$ cat config.mk
export PLATFORM = asap7
export DESIGN_NAME = frame_rx_fsm
export DESIGN_NICKNAME = d
export VERILOG_FILES = /design/src/rtl/frame_rx_fsm.sv
export SDC_FILE = /design/constraint.sdc
export NUM_CORES = 1
export LEC_CHECK = 0
export BUFFER_PORTS_ARGS = -buffer_cell BUFx2_ASAP7_75t_R
export CAP_MARGIN = 20
export CORE_MARGIN = 1
export CORE_UTILIZATION = 54
export CORNER = TC
export DETAILED_ROUTE_END_ITERATION = 12
export GPL_TIMING_DRIVEN = 0
export HOLD_SLACK_MARGIN = 5.0
export MAX_ROUTING_LAYER = M5
export PLACE_DENSITY = 0.87
export SYNTH_ARGS = -nofsm -noshare
export SYNTH_HDL_FRONTEND = slang
export SYNTH_SLANG_ARGS = --single-unit
$ cat constraint.sdc
# times in ps, capacitances in fF
create_clock -name CLK -period 330 [get_ports CLK]
set_input_delay 0 -clock CLK [delete_from_list [all_inputs] [get_ports CLK]]
set_output_delay 0 -clock CLK [all_outputs]
set_load 5 [all_outputs]
$ cat src/rtl/frame_rx_fsm.sv
// frame_rx_fsm: receive-side framer for a GMII-style byte stream.
// It finds the preamble and SFD, passes payload bytes downstream and withholds
// the trailing 4-byte FCS by delaying the stream through a 4-byte delay line.
// It checks CRC-32 and reports good/bad/dropped status and the payload length.
// Optional build macro: RX_STATS_EN adds saturating good/bad frame counters.
// When the macro is undefined, GOOD_CNT and BAD_CNT are tied to 0.
module frame_rx_fsm #(
  parameter int MIN_PRE = 2,
  parameter int MAX_LEN = 1518,
  parameter int LEN_W   = 11
) (
  input  logic             CLK,
  input  logic             RST_N,
  input  logic [7:0]       RXD,
  input  logic             RX_DV,
  input  logic             RX_ER,
  output logic [7:0]       DOUT,
  output logic             DOUT_VALID,
  output logic             SOF,
  output logic             EOF,
  output logic             CRC_OK,
  output logic             CRC_ERR,
  output logic             DROPPED,
  output logic [LEN_W-1:0] FRM_LEN,
  output logic [2:0]       FRM_STATE,
  output logic [15:0]      GOOD_CNT,
  output logic [15:0]      BAD_CNT
);

  typedef enum logic [2:0] {
    ST_IDLE     = 3'd0,
    ST_PREAMBLE = 3'd1,
    ST_DATA     = 3'd2,
    ST_CHECK    = 3'd3,
    ST_DROP     = 3'd4
  } state_t;

  localparam logic [31:0]      CRC_POLY    = 32'hEDB88320;
  localparam logic [31:0]      CRC_RESIDUE = 32'hDEBB20E3;
  localparam logic [3:0]       MIN_PRE_C   = 4'(MIN_PRE);
  localparam logic [LEN_W-1:0] MAX_LEN_C   = LEN_W'(MAX_LEN);

  state_t           state_reg;
  logic [3:0]       pre_cnt_reg;
  logic [2:0]       dl_cnt_reg;
  logic [LEN_W-1:0] len_cnt_reg;
  logic [31:0]      crc_reg;
  logic [31:0]      crc_next;
  logic [7:0]       dl_reg [4];
  logic             push_en;

  logic [7:0]       dout_reg;
  logic             dout_valid_reg;
  logic             sof_reg;
  logic             eof_reg;
  logic             crc_ok_reg;
  logic             crc_err_reg;
  logic             dropped_reg;
  logic [LEN_W-1:0] frm_len_reg;

  // Reflected CRC-32 update for one byte, LSB first.
  function automatic logic [31:0] crc32_byte(input logic [31:0] crc, input logic [7:0] data);
    logic [31:0] c;
    c = crc ^ {24'd0, data};
    for (int i = 0; i < 8; i++) begin
      c = c[0] ? ((c >> 1) ^ CRC_POLY) : (c >> 1);
    end
    return c;
  endfunction

  assign crc_next = crc32_byte(crc_reg, RXD);

  // A byte enters the delay line only while in DATA with a clean valid byte.
  // RX_ER wins over everything else, so an errored byte is never consumed.
  assign push_en = (state_reg == ST_DATA) && RX_DV && !RX_ER;

  // Delay line: newest byte at index 0; index 3 is the oldest byte once four are held.
  always_ff @(posedge CLK or negedge RST_N) begin
    if (!RST_N) begin
      for (int i = 0; i < 4; i++) dl_reg[i] <= '0;
    end else if (push_en) begin
      dl_reg[0] <= RXD;
      for (int i = 1; i < 4; i++) dl_reg[i] <= dl_reg[i-1];
    end
  end

  // Frame state machine with all status and data outputs registered.
  always_ff @(posedge CLK or negedge RST_N) begin
    if (!RST_N) begin
      state_reg      <= ST_IDLE;
      pre_cnt_reg    <= '0;
      dl_cnt_reg     <= '0;
      len_cnt_reg    <= '0;
      crc_reg        <= 32'hFFFFFFFF;
      dout_reg       <= '0;
      dout_valid_reg <= 1'b0;
      sof_reg        <= 1'b0;
      eof_reg        <= 1'b0;
      crc_ok_reg     <= 1'b0;
      crc_err_reg    <= 1'b0;
      dropped_reg    <= 1'b0;
      frm_len_reg    <= '0;
    end else begin
      dout_valid_reg <= 1'b0;
      sof_reg        <= 1'b0;
      eof_reg        <= 1'b0;
      crc_ok_reg     <= 1'b0;
      crc_err_reg    <= 1'b0;
      dropped_reg    <= 1'b0;
      case (state_reg)
        ST_IDLE: begin
          if (RX_DV) begin
            if (RXD == 8'h55) begin
              state_reg   <= ST_PREAMBLE;
              pre_cnt_reg <= 4'd1;
            end else begin
              state_reg   <= ST_DROP;
              dropped_reg <= 1'b1;
            end
          end
        end
        ST_PREAMBLE: begin
          if (RX_ER) begin
            state_reg   <= ST_DROP;
            dropped_reg <= 1'b1;
          end else if (!RX_DV) begin
            state_reg <= ST_IDLE;
          end else if (RXD == 8'h55) begin
            if (pre_cnt_reg != 4'd15) pre_cnt_reg <= pre_cnt_reg + 4'd1;
          end else if (RXD == 8'hD5 && pre_cnt_reg >= MIN_PRE_C) begin
            state_reg   <= ST_DATA;
            crc_reg     <= 32'hFFFFFFFF;
            dl_cnt_reg  <= '0;
            len_cnt_reg <= '0;
          end else begin
            state_reg   <= ST_DROP;
            dropped_reg <= 1'b1;
          end
        end
        ST_DATA: begin
          if (RX_ER) begin
            state_reg   <= ST_DROP;
            dropped_reg <= 1'b1;
          end else if (!RX_DV) begin
            // The delay line now holds the FCS; it is discarded.
            state_reg <= ST_CHECK;
            eof_reg   <= 1'b1;
            if (dl_cnt_reg == 3'd4 && len_cnt_reg != '0 && crc_reg == CRC_RESIDUE) begin
              crc_ok_reg <= 1'b1;
            end else begin
              crc_err_reg <= 1'b1;
            end
            frm_len_reg <= (dl_cnt_reg == 3'd4) ? len_cnt_reg : '0;
          end else begin
            crc_reg <= crc_next;
            if (dl_cnt_reg != 3'd4) begin
              dl_cnt_reg <= dl_cnt_reg + 3'd1;
            end else if (len_cnt_reg == MAX_LEN_C) begin
              // Ejecting this byte would exceed the limit: abort without emitting it.
              state_reg   <= ST_DROP;
              dropped_reg <= 1'b1;
            end else begin
              dout_reg       <= dl_reg[3];
              dout_valid_reg <= 1'b1;
              sof_reg        <= (len_cnt_reg == '0);
              len_cnt_reg    <= len_cnt_reg + 1'b1;
            end
          end
        end
        ST_CHECK: begin
          if (RX_DV && RXD == 8'h55) begin
            state_reg   <= ST_PREAMBLE;
            pre_cnt_reg <= 4'd1;
          end else begin
            state_reg <= ST_IDLE;
          end
        end
        ST_DROP: begin
          if (!RX_DV) state_reg <= ST_IDLE;
        end
        default: state_reg <= ST_IDLE;
      endcase
    end
  end

  assign DOUT       = dout_reg;
  assign DOUT_VALID = dout_valid_reg;
  assign SOF        = sof_reg;
  assign EOF        = eof_reg;
  assign CRC_OK     = crc_ok_reg;
  assign CRC_ERR    = crc_err_reg;
  assign DROPPED    = dropped_reg;
  assign FRM_LEN    = frm_len_reg;
  assign FRM_STATE  = state_reg;

`ifdef RX_STATS_EN
  logic [15:0] good_cnt_reg;
  logic [15:0] bad_cnt_reg;

  // Saturating frame statistics, updated the cycle after each status pulse.
  always_ff @(posedge CLK or negedge RST_N) begin
    if (!RST_N) begin
      good_cnt_reg <= '0;
      bad_cnt_reg  <= '0;
    end else begin
      if (crc_ok_reg && good_cnt_reg != 16'hFFFF) good_cnt_reg <= good_cnt_reg + 16'd1;
      if ((crc_err_reg || dropped_reg) && bad_cnt_reg != 16'hFFFF) bad_cnt_reg <= bad_cnt_reg + 16'd1;
    end
  end

  assign GOOD_CNT = good_cnt_reg;
  assign BAD_CNT  = bad_cnt_reg;
`else
  assign GOOD_CNT = '0;
  assign BAD_CNT  = '0;
`endif

endmodule

$ cat asap7_excerpts/config.mk
# Some lines of asap7/config.mk
# A value set with ?= is a default, which the design's own settings replace.
export DONT_USE_CELLS          = *x1p*_ASAP7* *xp*_ASAP7*
export DONT_USE_CELLS          += SDF* ICG*
export MIN_ROUTING_LAYER       ?= M2
export MIN_CLK_ROUTING_LAYER   ?= M4
export MAX_ROUTING_LAYER       ?= M7
$ cat asap7_excerpts/tech.lef
# Some lines of asap7/lef/asap7_tech_1x_201209.lef
LAYER M2
  TYPE ROUTING ;
  DIRECTION HORIZONTAL ;
  WIDTH 0.018 ;
  PITCH 0.045 0.036 ;
END M2
LAYER M3
  TYPE ROUTING ;
  DIRECTION VERTICAL ;
  PITCH 0.036 ;
  WIDTH 0.018 ;
END M3
LAYER M4
  TYPE ROUTING ;
  DIRECTION HORIZONTAL ;
  PITCH 0.048 ;
  WIDTH 0.024 ;
END M4
LAYER M5
  TYPE ROUTING ;
  DIRECTION VERTICAL ;
  PITCH 0.048 ;
  WIDTH 0.024 ;
END M5
LAYER M6
  TYPE ROUTING ;
  DIRECTION HORIZONTAL ;
  PITCH 0.064 ;
  WIDTH 0.032 ;
END M6
LAYER M7
  TYPE ROUTING ;
  DIRECTION VERTICAL ;
  PITCH 0.064 ;
  WIDTH 0.032 ;
  TYPE ROUTING ;
  DIRECTION VERTICAL ;
END M7
# Some lines of asap7/lef/asap7sc7p5t_28_R_1x_220121a.lef
SITE asap7sc7p5t
  CLASS CORE ;
  SIZE 0.054 BY 0.270 ;
END asap7sc7p5t
$ cat asap7_excerpts/setRC.tcl
# Some lines of asap7/setRC.tcl
# kohm/um and fF/um, for estimates until the routed wires are extracted.
set_layer_rc -layer M2 -resistance 4.62311E-02 -capacitance 1.84542E-01
set_layer_rc -layer M3 -resistance 3.63251E-02 -capacitance 1.53955E-01
set_layer_rc -layer M4 -resistance 2.03083E-02 -capacitance 1.89434E-01
set_layer_rc -layer M5 -resistance 1.93005E-02 -capacitance 1.71593E-01
set_layer_rc -layer M6 -resistance 1.18619E-02 -capacitance 1.76146E-01
set_layer_rc -layer M7 -resistance 1.25311E-02 -capacitance 1.47030E-01
set_wire_rc -signal -resistance 3.23151E-02 -capacitance 1.73323E-01
set_wire_rc -clock -resistance 5.13971E-02 -capacitance 1.44549E-01
$ cat asap7_excerpts/cells.lib
/* An excerpt, not the whole library; the values are those that the flow read. Cells: for some kinds
   of gate, the type with the most instances after synthesis (run 1). Some cells of the worst setup
   path after layout (run 1) are included. Some of that path's arcs have their delay table, with
   only the index points near the path's slews and loads. Where several tables fit an arc's edges,
   the slowest sets its delay; tables that set no delay on this path are left out. Further tables
   are examples, with their first few index points only. All files have the units and conditions of
   the first. Other cells, attributes and tables are omitted. */
/* asap7/lib/NLDM/asap7sc7p5t_INVBUF_RVT_TT_nldm_220122.lib.gz */
library (asap7sc7p5t_INVBUF_RVT_TT_nldm_211120) {
  delay_model : table_lookup;
  capacitive_load_unit (1,ff);
  leakage_power_unit : "1pW";
  time_unit : "1ps";
  voltage_unit : "1V";
  nom_temperature : 25;
  nom_voltage : 0.7;
  operating_conditions (PVT_0P7V_25C) {
    process : 1;
    temperature : 25;
    voltage : 0.7;
  }
  cell (BUFx2_ASAP7_75t_R) {
    area : 0.0729;
    leakage_power () {
      value : 136.426;
    }
    pin (Y) {
      direction : output;
      function : "A";
    }
    pin (A) {
      direction : input;
      capacitance : 0.534279;
    }
  }
  cell (INVx1_ASAP7_75t_R) {
    area : 0.04374;
    leakage_power () {
      value : 51.1588;
    }
    pin (Y) {
      direction : output;
      function : "!A";
    }
    pin (A) {
      direction : input;
      capacitance : 0.619928;
    }
  }
}
/* asap7/lib/NLDM/asap7sc7p5t_OA_RVT_TT_nldm_211120.lib.gz */
library (asap7sc7p5t_OA_RVT_TT_nldm_211120) {
  lu_table_template (delay_template_7x7_x1) {
    variable_1 : input_net_transition;
    variable_2 : total_output_net_capacitance;
  }
  cell (OA31x2_ASAP7_75t_R) {
    area : 0.2187;
    pin (Y) {
      direction : output;
      function : "(A1 * B1) + (A2 * B1) + (A3 * B1)";
      timing () {
        related_pin : "A3";
        timing_sense : positive_unate;
        timing_type : combinational;
        cell_rise (delay_template_7x7_x1) {
          index_1 ("20, 40");
          index_2 ("1.44, 2.88");
          values ( \
            "29.3961, 33.2785", \
            "35.1633, 39.0822" \
          );
        }
      }
    }
    pin (A1) {
      direction : input;
      capacitance : 0.881756;
    }
    pin (A2) {
      direction : input;
      capacitance : 0.886317;
    }
    pin (A3) {
      direction : input;
      capacitance : 1.06364;
    }
    pin (B1) {
      direction : input;
      capacitance : 0.5018;
    }
  }
}
/* asap7/lib/NLDM/asap7sc7p5t_SEQ_RVT_TT_nldm_220123.lib */
library (asap7sc7p5t_SEQ_RVT_TT_nldm_220123) {
  lu_table_template (delay_template_7x7) {
    variable_1 : input_net_transition;
    variable_2 : total_output_net_capacitance;
  }
  power_lut_template (passive_power_template_7x1) {
    variable_1 : input_transition_time;
  }
  cell (DFFASRHQNx1_ASAP7_75t_R) {
    area : 0.37908;
    leakage_power () {
      value : 288.555;
    }
    pin (QN) {
      direction : output;
      function : "IQN";
      timing () {
        related_pin : "CLK";
        timing_sense : non_unate;
        timing_type : rising_edge;
        cell_fall (delay_template_7x7) {
          index_1 ("10, 20, 40");
          index_2 ("1.44, 2.88");
          values ( \
            "59.8579, 68.9454", \
            "63.2169, 72.3062", \
            "68.8819, 77.9739" \
          );
        }
      }
    }
    pin (CLK) {
      direction : input;
      capacitance : 0.462899;
      internal_power () {
        when : "(!D * !RESETN * !SETN * !QN)";
        rise_power (passive_power_template_7x1) {
          index_1 ("5, 10");
          values ( \
            "0.267014, 0.264108" \
          );
        }
      }
    }
    pin (D) {
      direction : input;
      capacitance : 0.561679;
    }
    pin (RESETN) {
      direction : input;
      capacitance : 0.73979;
    }
    pin (SETN) {
      direction : input;
      capacitance : 1.07945;
    }
    ff (IQN,IQNN) {
      clear : "!SETN";
      clocked_on : "CLK";
      next_state : "!D";
      preset : "!RESETN";
    }
  }
}
/* asap7/lib/NLDM/asap7sc7p5t_SIMPLE_RVT_TT_nldm_211120.lib.gz */
library (asap7sc7p5t_SIMPLE_RVT_TT_nldm_211120) {
  lu_table_template (delay_template_7x7_x1) {
    variable_1 : input_net_transition;
    variable_2 : total_output_net_capacitance;
  }
  cell (XNOR2x1_ASAP7_75t_R) {
    area : 0.17496;
    pin (Y) {
      direction : output;
      function : "(A * B) + (!A * !B)";
      timing () {
        related_pin : "B";
        timing_sense : positive_unate;
        timing_type : combinational;
        when : "A";
        cell_rise (delay_template_7x7_x1) {
          index_1 ("10, 20, 40");
          index_2 ("0.72, 1.44, 2.88, 5.76");
          values ( \
            "20.511, 22.589, 26.14, 32.3842", \
            "22.8288, 24.8575, 28.4191, 34.6626", \
            "26.5616, 28.6793, 32.3506, 38.7145" \
          );
        }
      }
    }
    pin (A) {
      direction : input;
      capacitance : 1.51956;
    }
    pin (B) {
      direction : input;
      capacitance : 1.51635;
    }
  }
  cell (XNOR2x2_ASAP7_75t_R) {
    area : 0.16038;
    leakage_power () {
      value : 236.537;
    }
    pin (Y) {
      direction : output;
      function : "(A * B) + (!A * !B)";
      timing () {
        related_pin : "B";
        timing_sense : negative_unate;
        timing_type : combinational;
        when : "!A";
        cell_rise (delay_template_7x7_x1) {
          index_1 ("5, 10, 20");
          index_2 ("1.44, 2.88, 5.76");
          values ( \
            "28.2009, 31.5034, 37.5101", \
            "29.7374, 33.0178, 39.0257", \
            "32.7222, 36.0274, 42.0367" \
          );
        }
        cell_fall (delay_template_7x7_x1) {
          index_1 ("5, 10, 20");
          index_2 ("1.44, 2.88");
          values ( \
            "34.1295, 37.7838", \
            "35.6131, 39.2336", \
            "38.2382, 41.883" \
          );
        }
      }
    }
    pin (A) {
      direction : input;
      capacitance : 0.972655;
    }
    pin (B) {
      direction : input;
      capacitance : 0.940348;
    }
  }
  cell (XOR2x2_ASAP7_75t_R) {
    area : 0.16038;
    pin (Y) {
      direction : output;
      function : "(A * !B) + (!A * B)";
      timing () {
        related_pin : "B";
        timing_sense : negative_unate;
        timing_type : combinational;
        when : "A";
        cell_rise (delay_template_7x7_x1) {
          index_1 ("10, 20, 40");
          index_2 ("1.44, 2.88, 5.76");
          values ( \
            "34.2749, 38.0655, 44.5554", \
            "37.7394, 41.5295, 48.0387", \
            "43.6157, 47.4716, 53.9766" \
          );
        }
      }
    }
    pin (A) {
      direction : input;
      capacitance : 0.920837;
    }
    pin (B) {
      direction : input;
      capacitance : 0.972031;
    }
  }
}
; After elaboration in Yosys (flattened, before gate mapping)
; Cells that the tools add are included.
[totals]
reg_bits = 110
input_bits = 12
[op_classes]
reduce_logical = 19
bitwise = 13
eq_ne = 29
mux = 86
magnitude_cmp = 1
addsub = 3
[op_table]
columns = op, n
row1 = two-way mux 32 bit, 14
row2 = NOT 13 -> 14 bit, 8
row3 = two-way mux 11 bit, 9
row4 = one-hot mux 32 bit (2 select lines), 1
row5 = two-way mux 3 bit, 18
row6 = equality test 32 bit (second input constant), 1
row7 = two-way mux 1 bit, 32
row8 = bitwise XOR 32 x 8 -> 32 bit, 1
row9 = two-way mux 4 bit, 7
row10 = inequality test 2 bit (second input constant), 14
row11 = one-hot mux 11 bit (2 select lines), 1
row12 = AND reduction 8 bit, 2
row13 = one-hot mux 3 bit (5 select lines), 1
row14 = inequality test 4 bit (second input constant), 3
row15 = one-hot mux 4 bit (3 select lines), 1
row16 = adder 11 x 1 -> 11 bit (second input constant), 1
row17 = equality test 11 bit (second input constant), 1
row18 = logical NOT 11 bit, 1
row19 = nonzero test 11 bit, 1
row20 = AND reduction 5 bit, 2
row21 = AND reduction 9 bit, 1
row22 = equality test 8 x 7 -> 1 bit (second input constant), 1
row23 = equality test 8 bit (second input constant), 1
row24 = AND reduction 7 bit, 1
row25 = 18 further kinds, 28

; Depth between registers and ports, before layout
; Gate-level depths: netlist (run 1).
[logic_depth]
word_depth = 20
ltp_mapped = 10
ltp_nobuf = 7

; Least setup slack after synthesis (run 1)
; No wires, ideal clock.
[synth_path]
path_type = register to register
startpoint = register state_reg[1] (netlist: FRM_STATE[1])
endpoint = register len_cnt_reg[10]
path_stages_with_launch = 9
required_ps = 311.3
t_arrival_ps = 316.1
path_slack_ps = -4.7
path_buffers = 1
path_cell_list = DFFASRHQNx1 > INVx2 > AND5x2 > OR2x2 > AND4x1 > BUFx6f > AND4x2 > XNOR2x1 > AND2x4
[synth_between]
elab_chain_len = 3
[synth_lines]
columns = item, line
row1 = start: declaration, 43  ; state_t state_reg;
row2 = start signal: assignment, 90  ; state_reg <= ST_IDLE;
row3 = start signal: assignment, 114  ; state_reg <= ST_PREAMBLE;
row4 = start signal: assignment, 117  ; state_reg <= ST_DROP;
row5 = equality test 3 x 2 -> 1 bit or equality test 3 x 1 -> 1 bit (tied branches), 110  ; case (state_reg)
row6 = inequality test 2 bit (no source line) or nonzero test 2 bit (tied branches), -
row7 = AND reduction 9 bit (no source line), -
row8 = end signal: assignment, 166  ; len_cnt_reg <= len_cnt_reg + 1'b1;
row9 = end: declaration, 46  ; logic [LEN_W-1:0] len_cnt_reg;
; Parallel ways exist; a longest one is shown, timed or not.
; A chain may end at the register's enable or synchronous reset.

; Worst setup path in the final report (run 1)
[layout_path]
startpoint = register crc_reg[1]
endpoint = register crc_reg[23]
[layout_between]
elab_chain_len = 16
[layout_lines]
columns = item, line
row1 = start: declaration, 47  ; logic [31:0] crc_reg;
row2 = start signal: assignment, 155  ; crc_reg <= crc_next;
row3 = bitwise XOR 32 x 8 -> 32 bit *, 64  ; c = crc ^ {24'd0, data};
row4 = two-way mux 32 bit * (3 in a row), 66  ; c = c[0] ? ((c >> 1) ^ CRC_POLY) : (c >> 1);
row5 = NOT 13 -> 14 bit (no source line), -
row6 = two-way mux 32 bit *, 66
row7 = NOT 13 -> 14 bit (no source line), -
row8 = two-way mux 32 bit * (2 in a row), 66
row9 = NOT 13 -> 14 bit (no source line), -
row10 = two-way mux 32 bit *, 66
row11 = NOT 13 -> 14 bit (no source line), -
row12 = two-way mux 32 bit *, 66
row13 = two-way mux 32 bit *, 144  ; end else if (!RX_DV) begin
row14 = two-way mux 32 bit *, 141  ; if (RX_ER) begin
row15 = one-hot mux 32 bit (2 select lines) *, 110
; Mark *: on every way between the ends. The rest lies on a longest branch, timed or not. The select of a mux whose other input is x is not followed.

; Use of the excerpt's cells after synthesis (run 1)
[synth_cell_usage]
columns = cell, n, area_um2
row1 = DFFASRHQNx1, 110, 41.699
row2 = INVx1, 54, 2.362
row3 = XNOR2x2, 53, 8.500
row4 = BUFx2, 50, 3.645
row5 = XOR2x2, 15, 2.406
row6 = XNOR2x1, 9, 1.575
row7 = OA31x2, 2, 0.437
row8 = other types (34), 275, 28.810
row9 = total, 568, 89.434

; Cell delays on the worst setup path of the routed design (run 1)
; Loads are pin plus wire capacitance. Wire resistance can move a delay away from a plain table lookup.
[layout_path_start]
path_type = register to register
launch_clock_arrival_ps = 70.6
[layout_arcs]
columns = cell, arc, edge_in_out, input_wire_delay_ps, in_slew_ps, output_load_fF, arc_delay_ps, t_out_ps
row1 = DFFASRHQNx1, CLK->QN, rise->fall, 0.0, 33.5, 2.59, 74.1, 144.7
row2 = XNOR2x1, A->Y, fall->fall, 0.3, 36.7, 4.32, 37.4, 182.5
row3 = XOR2x2, B->Y, fall->rise, 1.0, 35.9, 1.76, 43.2, 226.7
row4 = XNOR2x2, B->Y, rise->fall, 0.1, 14.6, 1.97, 38.1, 264.9
row5 = XNOR2x2, B->Y, fall->rise, 0.3, 14.2, 1.78, 31.7, 296.8
row6 = XNOR2x1, B->Y, rise->rise, 0.2, 14.2, 3.21, 27.7, 324.8
row7 = XNOR2x1, B->Y, rise->rise, 0.2, 39.3, 1.29, 28.1, 353.0
row8 = OA31x2, A3->Y, rise->rise, 0.1, 27.3, 0.84, 29.9, 383.0
[layout_capture]
t_arrival_ps = 383.1
required_ps = 383.2
path_slack_ps = 0.0

==> impl_metrics.toml, run 1 <==
[run_status]
status = "completed"

[finish]
layout-drive-gt1-share_pct = 39.6
diodes = 0
fill_cells = 660
final-instance-count-excl-fill = 947
fin_area_um2 = 112
fin_nets = 860
fin_util_pct = 68.9
area_growth_pct = 25.2

[routing]
vias = 6219
m2Wirelength_um = 555
m3_length_um = 963
drtIter0Drc = 170
drt-total-wl_um = 1790
drc = 0
firstDrtPassIters = 6
drtAntennaViolNets = 0
routed_via_density = 6.57
wl_m4_um = 188
wl_per_cell_um = 1.89

[yosys]
ys_types = 41
ys.flop_type = "DFFASRHQNx1"
synth_top_area_share_pct = 46.6
ys_seq_area_share_pct = 46.6
yosysMostFrequentCell = "DFFASRHQNx1"
synthArstFlopShare_pct = 100
syn_area_um2 = 89.4
avgSynthCellArea_um2 = 0.157
synthSimpleGateAreaFrac_pct = 15.6
yosysTopAreaCell = "DFFASRHQNx1"
ys_top_cells_by_count = "DFFASRHQNx1 (110), INVx1 (54), XNOR2x2 (53), BUFx2 (50), AND2x2 (33)"
synth_comb_area_leader = "compound AO/OA/AOI/OAI gates"
synth_adder_area_share_pct = 0
synth_xor_area_share_pct = 14.0
synth-seq-cells = 110
netlist_instances = 568
ys_warn_count = 1
yosys-top-cells-area = "DFFASRHQNx1 (47%), XNOR2x2 (9.5%), AOI22x1 (4.2%)"
synth_compound_area_share_pct = 15.7

[power_and_ir_drop]
powerDensity_nw_per_um2 = 7480
vdd_ir_drop_max_v = 0.00241
power_w = 0.000837
p_leak_nw = 95.0

[floorplan]
rows = 47
fp.coreArea_um2 = 162
die_x_um = 14.9
dieArea_um2 = 221
pin_count = 72
die_height_um = 14.9
start_util_pct = 55.1

[clock_tree]
tritoncts = "done"
cts_buffers = 9
cts_sinks = 110
clk_pin_slew_ps = 35
cts_root_buffer = "BUFx4"
clkLatencyLatePin_ps = 72
htree_levels = 3
cts_buffer_depth = 2

[worst_setup_path]
crit_path_end_kind = "flip-flop"
worst-endpoint-arrival_ps = 383
required_ps = 383
critPathLaunchType = "flip-flop"
crit_type = "reg -> reg"
critPathMaxFanout = 4

[placed_design]
dp.cells = 843
io_buffers = 39
routabilityCongestion = 0.632
placed_cell_area_um2 = 102
dp_hpwl_um = 1190
pre_cts_ws_ps = -22.3

[timing]
finalWorstSetupSlack_ps = 0.0390
clock.fmax_ghz = 3.03
slew_headroom_pct = 20.3
rsz0062_at_grt = "true"
worstMarginPinSlew_ps = 255
period_share_pct = 100
slew_viol_final = 0
min_period_ps = 330
hold_viol = 0
fin_skew_ps = 7.22
setup_viol = 0

[global_route]
gr-usage-all-layers_pct = 12.5
grt_max_degree = 60
grt_pass1_vias = 5668
grt_pass1_wl_um = 2770
grt_overflow = 0

[flow_run]
max-cap-violations = 0

[hold_path]
min_path_type = "in -> reg"
[critical path: stages (launching register included)]
cell	delay, ps
DFFASRHQNx1	74
XNOR2x1	37
XOR2x2	43
XNOR2x2	38
XNOR2x2	32
XNOR2x1	28
XNOR2x1	28
OA31x2	30
[stage by stage]
step	hold WS [ps]	TNS [ps]
2_1_floorplan	-26.7	0
3_5_place_dp	29.5	-72.7
6_report	15.3	0
5_1_grt	11.5	-143
4_1_cts	10.6	-0.675
3_3_place_gp	29.1	-46.3
[layout make-up]
| class | instances | area, um^2 | share of cell area (%) |
|---|---|---|---|
| sequential | 110 | 41.7 | 37.2 |
| multi-input combinational | 340 | 40.5 | 36.2 |
| timing repair buffer | 130 | 11.0 | 9.82 |
| tie | 142 | 6.21 | 5.55 |
| buffer | 56 | 4.43 | 3.96 |
| inverter | 59 | 2.76 | 2.46 |
| tap | 94 | 2.74 | 2.45 |
| clock inverter | 6 | 1.52 | 1.35 |
| clock buffer | 10 | 1.09 | 0.977 |
[power by group]
group	switching, W	leakage (nW)	internal, W
combinational	0.000134	71.5	0.000133
clock	0.000151	2.24	0.0000744
sequential	0.0000107	21.2	0.000335
[timing repair]
action,in CTS,in global routing
endpoints found under the setup margin,9,36
endpoints found under the hold margin,134,0
hold buffers,41,0
gates cloned,0,0
pin swaps,11,12
setup buffers,27,21
gates resized for setup,3,4
[logic make-up after synthesis]
logic type / count (synthesis)
other cells: 2
buf+inv: 116
compound gates: 118
simple gates: 145
xor+xnor: 77
flops: 110
[cell usage in the layout (no fill, tap or decap), types with 24 or more instances in the layout]
| cell type | count |
|---|---|
| INVx1 | 54 |
| AOI22x1 | 26 |
| BUFx3 | 51 |
| AOI21x1 | 31 |
| XNOR2x2 | 53 |
| DFFASRHQNx1 | 110 |
| TIELOx1 | 32 |
| AND2x2 | 33 |
| BUFx2 | 127 |
| TIEHIx1 | 110 |
| AO21x1 | 24 |
[routing by layer]
metal  vias to the layer above  part of all wire [%]  GRT usage (%)
M1                        2245                     -              -
M2                        3383                    31           20.2
M3                         502                    54           20.6
M4                          89                    11           2.36
M5                           0                   4.5           3.67
M6                           0                     0              -
M7                           -                     0              -
[final timing paths]
path / from / endpoint / slack [ps] / cells past startpoint
setup / recovery: crc_reg[1] / crc_reg[23] / 0.04 / 7
hold / removal: RXD[5] / dl_reg[29] / 15 / 6
setup reg to reg: crc_reg[1] / crc_reg[23] / 0.04 / 7
hold reg to reg: dl_reg[19] / dl_reg[19] / 55 / 1
max in group asynchronous: RST_N / crc_reg[10] / 147 / 6
min in group asynchronous: RST_N / dl_cnt_reg[1] / 18 / 6
(Power assumes the default switching activity.)
==> run 2, diff against run 1 <==
--- a/config.mk
+++ b/config.mk
@@ -7,14 +7,17 @@
 export LEC_CHECK = 0
 export BUFFER_PORTS_ARGS = -buffer_cell BUFx2_ASAP7_75t_R
 export CAP_MARGIN = 20
+export CELL_PAD_IN_SITES_DETAIL_PLACEMENT = 0
+export CELL_PAD_IN_SITES_GLOBAL_PLACEMENT = 1
 export CORE_MARGIN = 1
-export CORE_UTILIZATION = 54
+export CORE_UTILIZATION = 44
 export CORNER = TC
+export CTS_CLUSTER_DIAMETER = 20
 export DETAILED_ROUTE_END_ITERATION = 12
 export GPL_TIMING_DRIVEN = 0
 export HOLD_SLACK_MARGIN = 5.0
 export MAX_ROUTING_LAYER = M5
-export PLACE_DENSITY = 0.87
+export PLACE_DENSITY = 0.86
 export SYNTH_ARGS = -nofsm -noshare
 export SYNTH_HDL_FRONTEND = slang
 export SYNTH_SLANG_ARGS = --single-unit
==> run 2 against run 1 <==
The flow now finishes with violations (setup timing); worst setup slack lost 0.90 ps; utilization fell by 13 points; flip-flop and latch count is the same; critical path type unchanged; non-clock buffer count decreased by 3; critical endpoint unchanged; register-to-register slack about the same; cell count is 0.74% higher; worst hold slack got worse by 7.1 ps; critical path depth stayed put; wire length down 8.2%.
==> impl_metrics.toml, run 2 (synthesis gave the netlist of run 1 again) <==
[power_and_ir_drop]
vdd_ir_drop_max_v = 0.00256
powerDensity_nw_per_um2 = 7410
p_leak_nw = 94.1
power_w = 0.000824

[clock_tree]
cts_sinks = 110
tritoncts = "done"
clkLatencyLatePin_ps = 69
clk_pin_slew_ps = 33
cts_buffer_depth = 2
htree_levels = 3
cts_buffers = 9
cts_root_buffer = "BUFx4"

[routing]
m3_length_um = 843
firstDrtPassIters = 3
drc = 0
routed_via_density = 6.11
wl_m4_um = 133
wl_per_cell_um = 1.72
m2Wirelength_um = 601
drtIter0Drc = 133
vias = 5825
drt-total-wl_um = 1640
drtAntennaViolNets = 0

[timing]
setup_viol = 2
fin_skew_ps = 5.74
slew_headroom_pct = 55.1
slew_viol_final = 0
rsz0062_at_grt = "true"
clock.fmax_ghz = 3.02
hold_viol = 0
worstMarginPinSlew_ps = 144
min_period_ps = 331
period_share_pct = 100
finalWorstSetupSlack_ps = -0.861

[floorplan]
rows = 52
dieArea_um2 = 264
start_util_pct = 44.9
die_x_um = 16.3
die_height_um = 16.3
fp.coreArea_um2 = 199
pin_count = 72

[finish]
layout.cells.most_common_list = "BUFx2 (127), DFFASRHQNx1 (110), TIEHIx1 (110)"
layout-drive-gt1-share_pct = 39.4
fill_cells = 1026
area_growth_pct = 24.4
final-instance-count-excl-fill = 954
fin_nets = 857
diodes = 0
layout_commonest_cell = "BUFx2"
fin_util_pct = 55.8

[placed_design]
io_buffers = 39
routabilityCongestion = 0.595
dp_hpwl_um = 1200
dp.cells = 853

[worst_setup_path]
required_ps = 383
r2r_slack_ps = -0.9
critPathMaxFanout = 5
worst-endpoint-arrival_ps = 383
slowest_delay_ps = 70
crit_top_cell = "XNOR2x2"
crit_path_end_kind = "flip-flop"
critPathLaunchType = "flip-flop"
path_buf_inv = 0
critical_path.slowest_cell = "DFFASRHQNx1"
reg2reg_from = "crc_reg[0]"
path_delay_family = "XOR/XNOR gates"
crit_type = "reg -> reg"
reg2reg_depth = 7
worstReg2RegEnd = "crc_reg[23]"
path_cells = "XNOR2x2 > XOR2x2 > XNOR2x2 > XNOR2x2 > XNOR2x1 > XNOR2x1 > OA31x2"

[hold_path]
min_path_type = "in -> reg"
worst_hold_path.endpoint = "DROPPED"
hold_start = "RX_ER"
min_path_cells = 6

[run_status]
status = "finished, violations left"
violations = "setup timing"

[global_route]
m2_usage_pct = 17.9
gr-usage-all-layers_pct = 10.2
grt_pass1_vias = 5479
top_usage_layer = "M2"
grt_max_degree = 47
grt_overflow = 0
use_m3_pct = 16.0
grtUsagem4_pct = 1.61
grt_pass1_wl_um = 2700

[flow_run]
max-cap-violations = 0
## run 2: changes by cell type in the layout (fill, tap and decap cells not counted), sizes merged
cell	delta
CKINVDC	-3
INV	+3
BUF	-3
## run 2: power breakdown
part | switching (W) | leakage [nW] | internal, W | total, W
registers | 0.0000113 | 21.2 | 0.000335 | 0.000346
logic | 0.000130 | 70.8 | 0.000135 | 0.000265
clock network | 0.000141 | 2.12 | 0.0000718 | 0.000213
total | 0.000282 | 94.1 | 0.000541 | 0.000824
## run 2: worst register-to-register path, stage delays in order, from the launching register on
cell,delay (ps)
DFFASRHQNx1,70
XNOR2x2,50
XOR2x2,40
XNOR2x2,38
XNOR2x2,32
XNOR2x1,28
XNOR2x1,28
OA31x2,29
## run 2: how the worst max path moves through the flow
| stage | startpoint | end | cells past startpoint | slack (ps) |
|---|---|---|---|---|
| 6_report | crc_reg[0] | crc_reg[23] | 7 | -0.9 |
| 5_1_grt | crc_reg[0] | crc_reg[20] | 7 | -7 |
| 3_5_place_dp | crc_reg[1] | crc_reg[23] | 7 | -21 |
| 4_1_cts | crc_reg[0] | crc_reg[23] | 7 | 0.004 |
| 2_1_floorplan | crc_reg[1] | crc_reg[23] | 7 | 2 |
| 3_3_place_gp | crc_reg[1] | crc_reg[20] | 7 | -19 |
## run 2: repair_timing
action	in CTS	in global routing
setup endpoints to repair	13	49
setup buffers	25	19
hold buffers	41	0
pin swaps	11	10
cloned	0	1
hold endpoints to repair	128	0
resized for setup	3	5
## run 2: area by class of cell
type / count / area [um^2] / share of cell area [%]
repair buffers: 127 / 10.6 / 9.53
tie cells: 142 / 6.21 / 5.58
inverters: 59 / 2.74 / 2.46
clock buffers: 10 / 1.09 / 0.983
clock inverters: 6 / 0.846 / 0.760
multi-input cells: 340 / 40.5 / 36.4
well taps: 104 / 3.03 / 2.73
flip-flops and latches: 110 / 41.7 / 37.5
plain buffers: 56 / 4.51 / 4.05
## run 2: per-layer routing
metal	up-vias	share of wire, %
M1	2244	-
M2	3219	37
M3	304	51
M4	58	8.1
M5	0	4.0
M6	0	0
M7	-	0
## run 2: per-stage QoR
step / setup WS, ps / TNS [ps] / hold slack (ps) / area [um^2]
2_1_floorplan: 2.37 / 0 / -26.7 / 95.6
3_3_place_gp: -18.6 / -56.9 / 30.6 / 101
3_5_place_dp: -21.0 / -81.9 / 24.2 / 102
4_1_cts: 0.00441 / 0 / 5.64 / 110
5_1_grt: -7.23 / -14.7 / 6.08 / 111
6_report: -0.861 / -1.37 / 8.27 / 111
==> run 3, diff against run 2 <==
--- a/config.mk
+++ b/config.mk
@@ -10,14 +10,15 @@
 export CELL_PAD_IN_SITES_DETAIL_PLACEMENT = 0
 export CELL_PAD_IN_SITES_GLOBAL_PLACEMENT = 1
 export CORE_MARGIN = 1
-export CORE_UTILIZATION = 44
+export CORE_UTILIZATION = 53
 export CORNER = TC
 export CTS_CLUSTER_DIAMETER = 20
 export DETAILED_ROUTE_END_ITERATION = 12
 export GPL_TIMING_DRIVEN = 0
 export HOLD_SLACK_MARGIN = 5.0
 export MAX_ROUTING_LAYER = M5
-export PLACE_DENSITY = 0.86
+export PLACE_DENSITY = 0.95
+export RECOVER_POWER = 50
 export SYNTH_ARGS = -nofsm -noshare
 export SYNTH_HDL_FRONTEND = slang
 export SYNTH_SLANG_ARGS = --single-unit
==> constraint.sdc (replaced) <==
# times in ps, capacitances in fF
create_clock -name CLK -period 420 [get_ports CLK]
set_input_delay 0 -clock CLK [delete_from_list [all_inputs] [get_ports CLK]]
set_output_delay 0 -clock CLK [all_outputs]
set_load 5 [all_outputs]
==> run 3 against run 2 <==
The run now ends clean; flip-flop and latch count unchanged; utilization increased by 8.7 points; die area decreased by 15%; first-iteration DRC count increased by 12%; critical path depth unchanged; sequential share of layout area increased by 1.8 points; clock-buffer cell count decreased by 1; combinational power decreased by 29%; worst setup slack improved by 60 ps; worst hold slack improved by 1.6 ps; critical path type unchanged.
==> impl_metrics.toml, run 3 (synthesis gave the netlist of run 1 again) <==
[timing]
fin_skew_ps = 6.41
worstMarginPinSlew_ps = 150
finalWorstSetupSlack_ps = 58.7
clock.fmax_ghz = 2.77
min_period_ps = 361
setup_tns_ps = 0
slew_viol_final = 0
setup_viol = 0
slew_headroom_pct = 53.2
period_share_pct = 86.0
hold_viol = 0
whs_ps = 9.83
rsz0062_at_grt = "false"

[placed_design]
routabilityCongestion = 0.626
dp.cells = 844
io_buffers = 39
dp_hpwl_um = 1210
pre_cts_ws_ps = 71.2

[routing]
routed_via_density = 6.42
drtIter0Drc = 149
drtAntennaViolNets = 0
vias = 5794
firstDrtPassIters = 4
drt-total-wl_um = 1590
drc = 0
wl_per_cell_um = 1.76

[global_route]
grt_max_degree = 36
gr-usage-all-layers_pct = 11.5
grt_pass1_wl_um = 2610
grt_pass1_vias = 5311
grt_overflow = 0

[worst_setup_path]
required_ps = 471
worst-endpoint-arrival_ps = 413
critPathLaunchType = "flip-flop"
critical_path.slowest_cell = "DFFASRHQNx1"
crit_type = "reg -> reg"
path_cells = "XNOR2x1 > XNOR2x2 > XNOR2x1 > XNOR2x2 > XNOR2x1 > XNOR2x1 > OA31x2"
path_buf_inv = 0
crit_top_cell = "XNOR2x1"
crit_path_end_kind = "flip-flop"
path_delay_family = "XOR/XNOR gates"
critPathMaxFanout = 6
slowest_delay_ps = 79

[power_and_ir_drop]
vdd_ir_drop_max_v = 0.00276
power_w = 0.000619
p_sw_share_pct = 35.0
clockPowerShare_pct = 25.6
p_leak_nw = 84.8
p_comb_share_pct = 30.2
p_int_w = 0.000402
powerDensity_nw_per_um2 = 5830
net-switching-power_w = 0.000217
power_frac_seq_pct = 44.2

[floorplan]
dieArea_um2 = 225
pin_count = 72
fp.coreArea_um2 = 164
die_x_um = 15.0
rows = 47
start_util_pct = 54.4
die_height_um = 15.0

[finish]
final-instance-count-excl-fill = 903
fin_nets = 816
layout-drive-gt1-share_pct = 36.2
layout_commonest_cell = "BUFx2"
area_growth_pct = 18.6
diodes = 0
layout.cells.most_common_list = "BUFx2 (135), DFFASRHQNx1 (110), TIEHIx1 (110)"
fill_cells = 822

[clock_tree]
cts_buffer_depth = 2
cts-hold-fix-buffers = 42
cts_setup_buffers = 0
clkLatencyLatePin_ps = 69
cts_buffers = 9
clk_pin_slew_ps = 32
cts_root_buffer = "BUFx4"
cts_sinks = 110
tritoncts = "done"
htree_levels = 3
cts_resized = 0

[hold_path]
min_path_type = "in -> reg"

[flow_run]
max-cap-violations = 0

[run_status]
status = "completed"
run 3: tightest hold or removal path: stages:
cell	delay (ps)
BUFx2	15
BUFx2	19
INVx2	12
OAI22x1	9
AO21x1	19
AO22x1	22
run 3: path summary, 6_finish.rpt:
check	to	slack (ps)	from	cells after the start
worst max-delay path	crc_reg[23]	59	crc_reg[1]	7
worst min-delay path	DROPPED	10	RX_ER	6
worst max register to register	crc_reg[23]	59	crc_reg[1]	7
worst min register to register	FRM_LEN[0]	55	FRM_LEN[0]	1
max in group asynchronous	crc_reg[12]	214	RST_N	8
min in group asynchronous	FRM_LEN[9]	31	RST_N	6
run 3: power by group through the flow:
stage          logic, W  clock network (W)  registers [W]
2_1_floorplan  0.000153                  0       0.000281
3_3_place_gp   0.000177                  0       0.000283
3_5_place_dp   0.000181                  0       0.000282
4_1_cts        0.000188           0.000161       0.000273
5_1_grt        0.000194           0.000170       0.000274
6_report       0.000187           0.000159       0.000273
run 3: metrics by stage:
step / utilization (%) / instance area (um^2)
after floorplan: - / 95.6
after global routing: 64.5 / 106
after CTS: 64.9 / 107
final: 64.5 / 106
after detailed placement: 62.1 / 102
after global placement: 61.5 / 101
run 3: routing by layer:
| layer | wire length [um] | part of all wire, % | global-route usage, % | vias up |
|---|---|---|---|---|
| M7 | 0 | 0 | - | - |
| M6 | 0 | 0 | - | 0 |
| M5 | 54 | 3.4 | 2.53 | 0 |
| M4 | 142 | 8.9 | 2.46 | 57 |
| M3 | 837 | 53 | 18.6 | 337 |
| M2 | 556 | 35 | 19.7 | 3244 |
| M1 | - | - | - | 2156 |
run 3: cell type report:
cell class	instances	area [um^2]	share of cell area, %
Tap cell	94	2.74	2.58
Tie cell	142	6.21	5.85
Multi-Input combinational cell	340	40.5	38.2
Inverter	59	2.70	2.54
Clock inverter	7	0.700	0.660
Sequential cell	110	41.7	39.3
Clock buffer	9	0.919	0.866
Timing Repair Buffer	85	6.20	5.84
Buffer	57	4.46	4.20
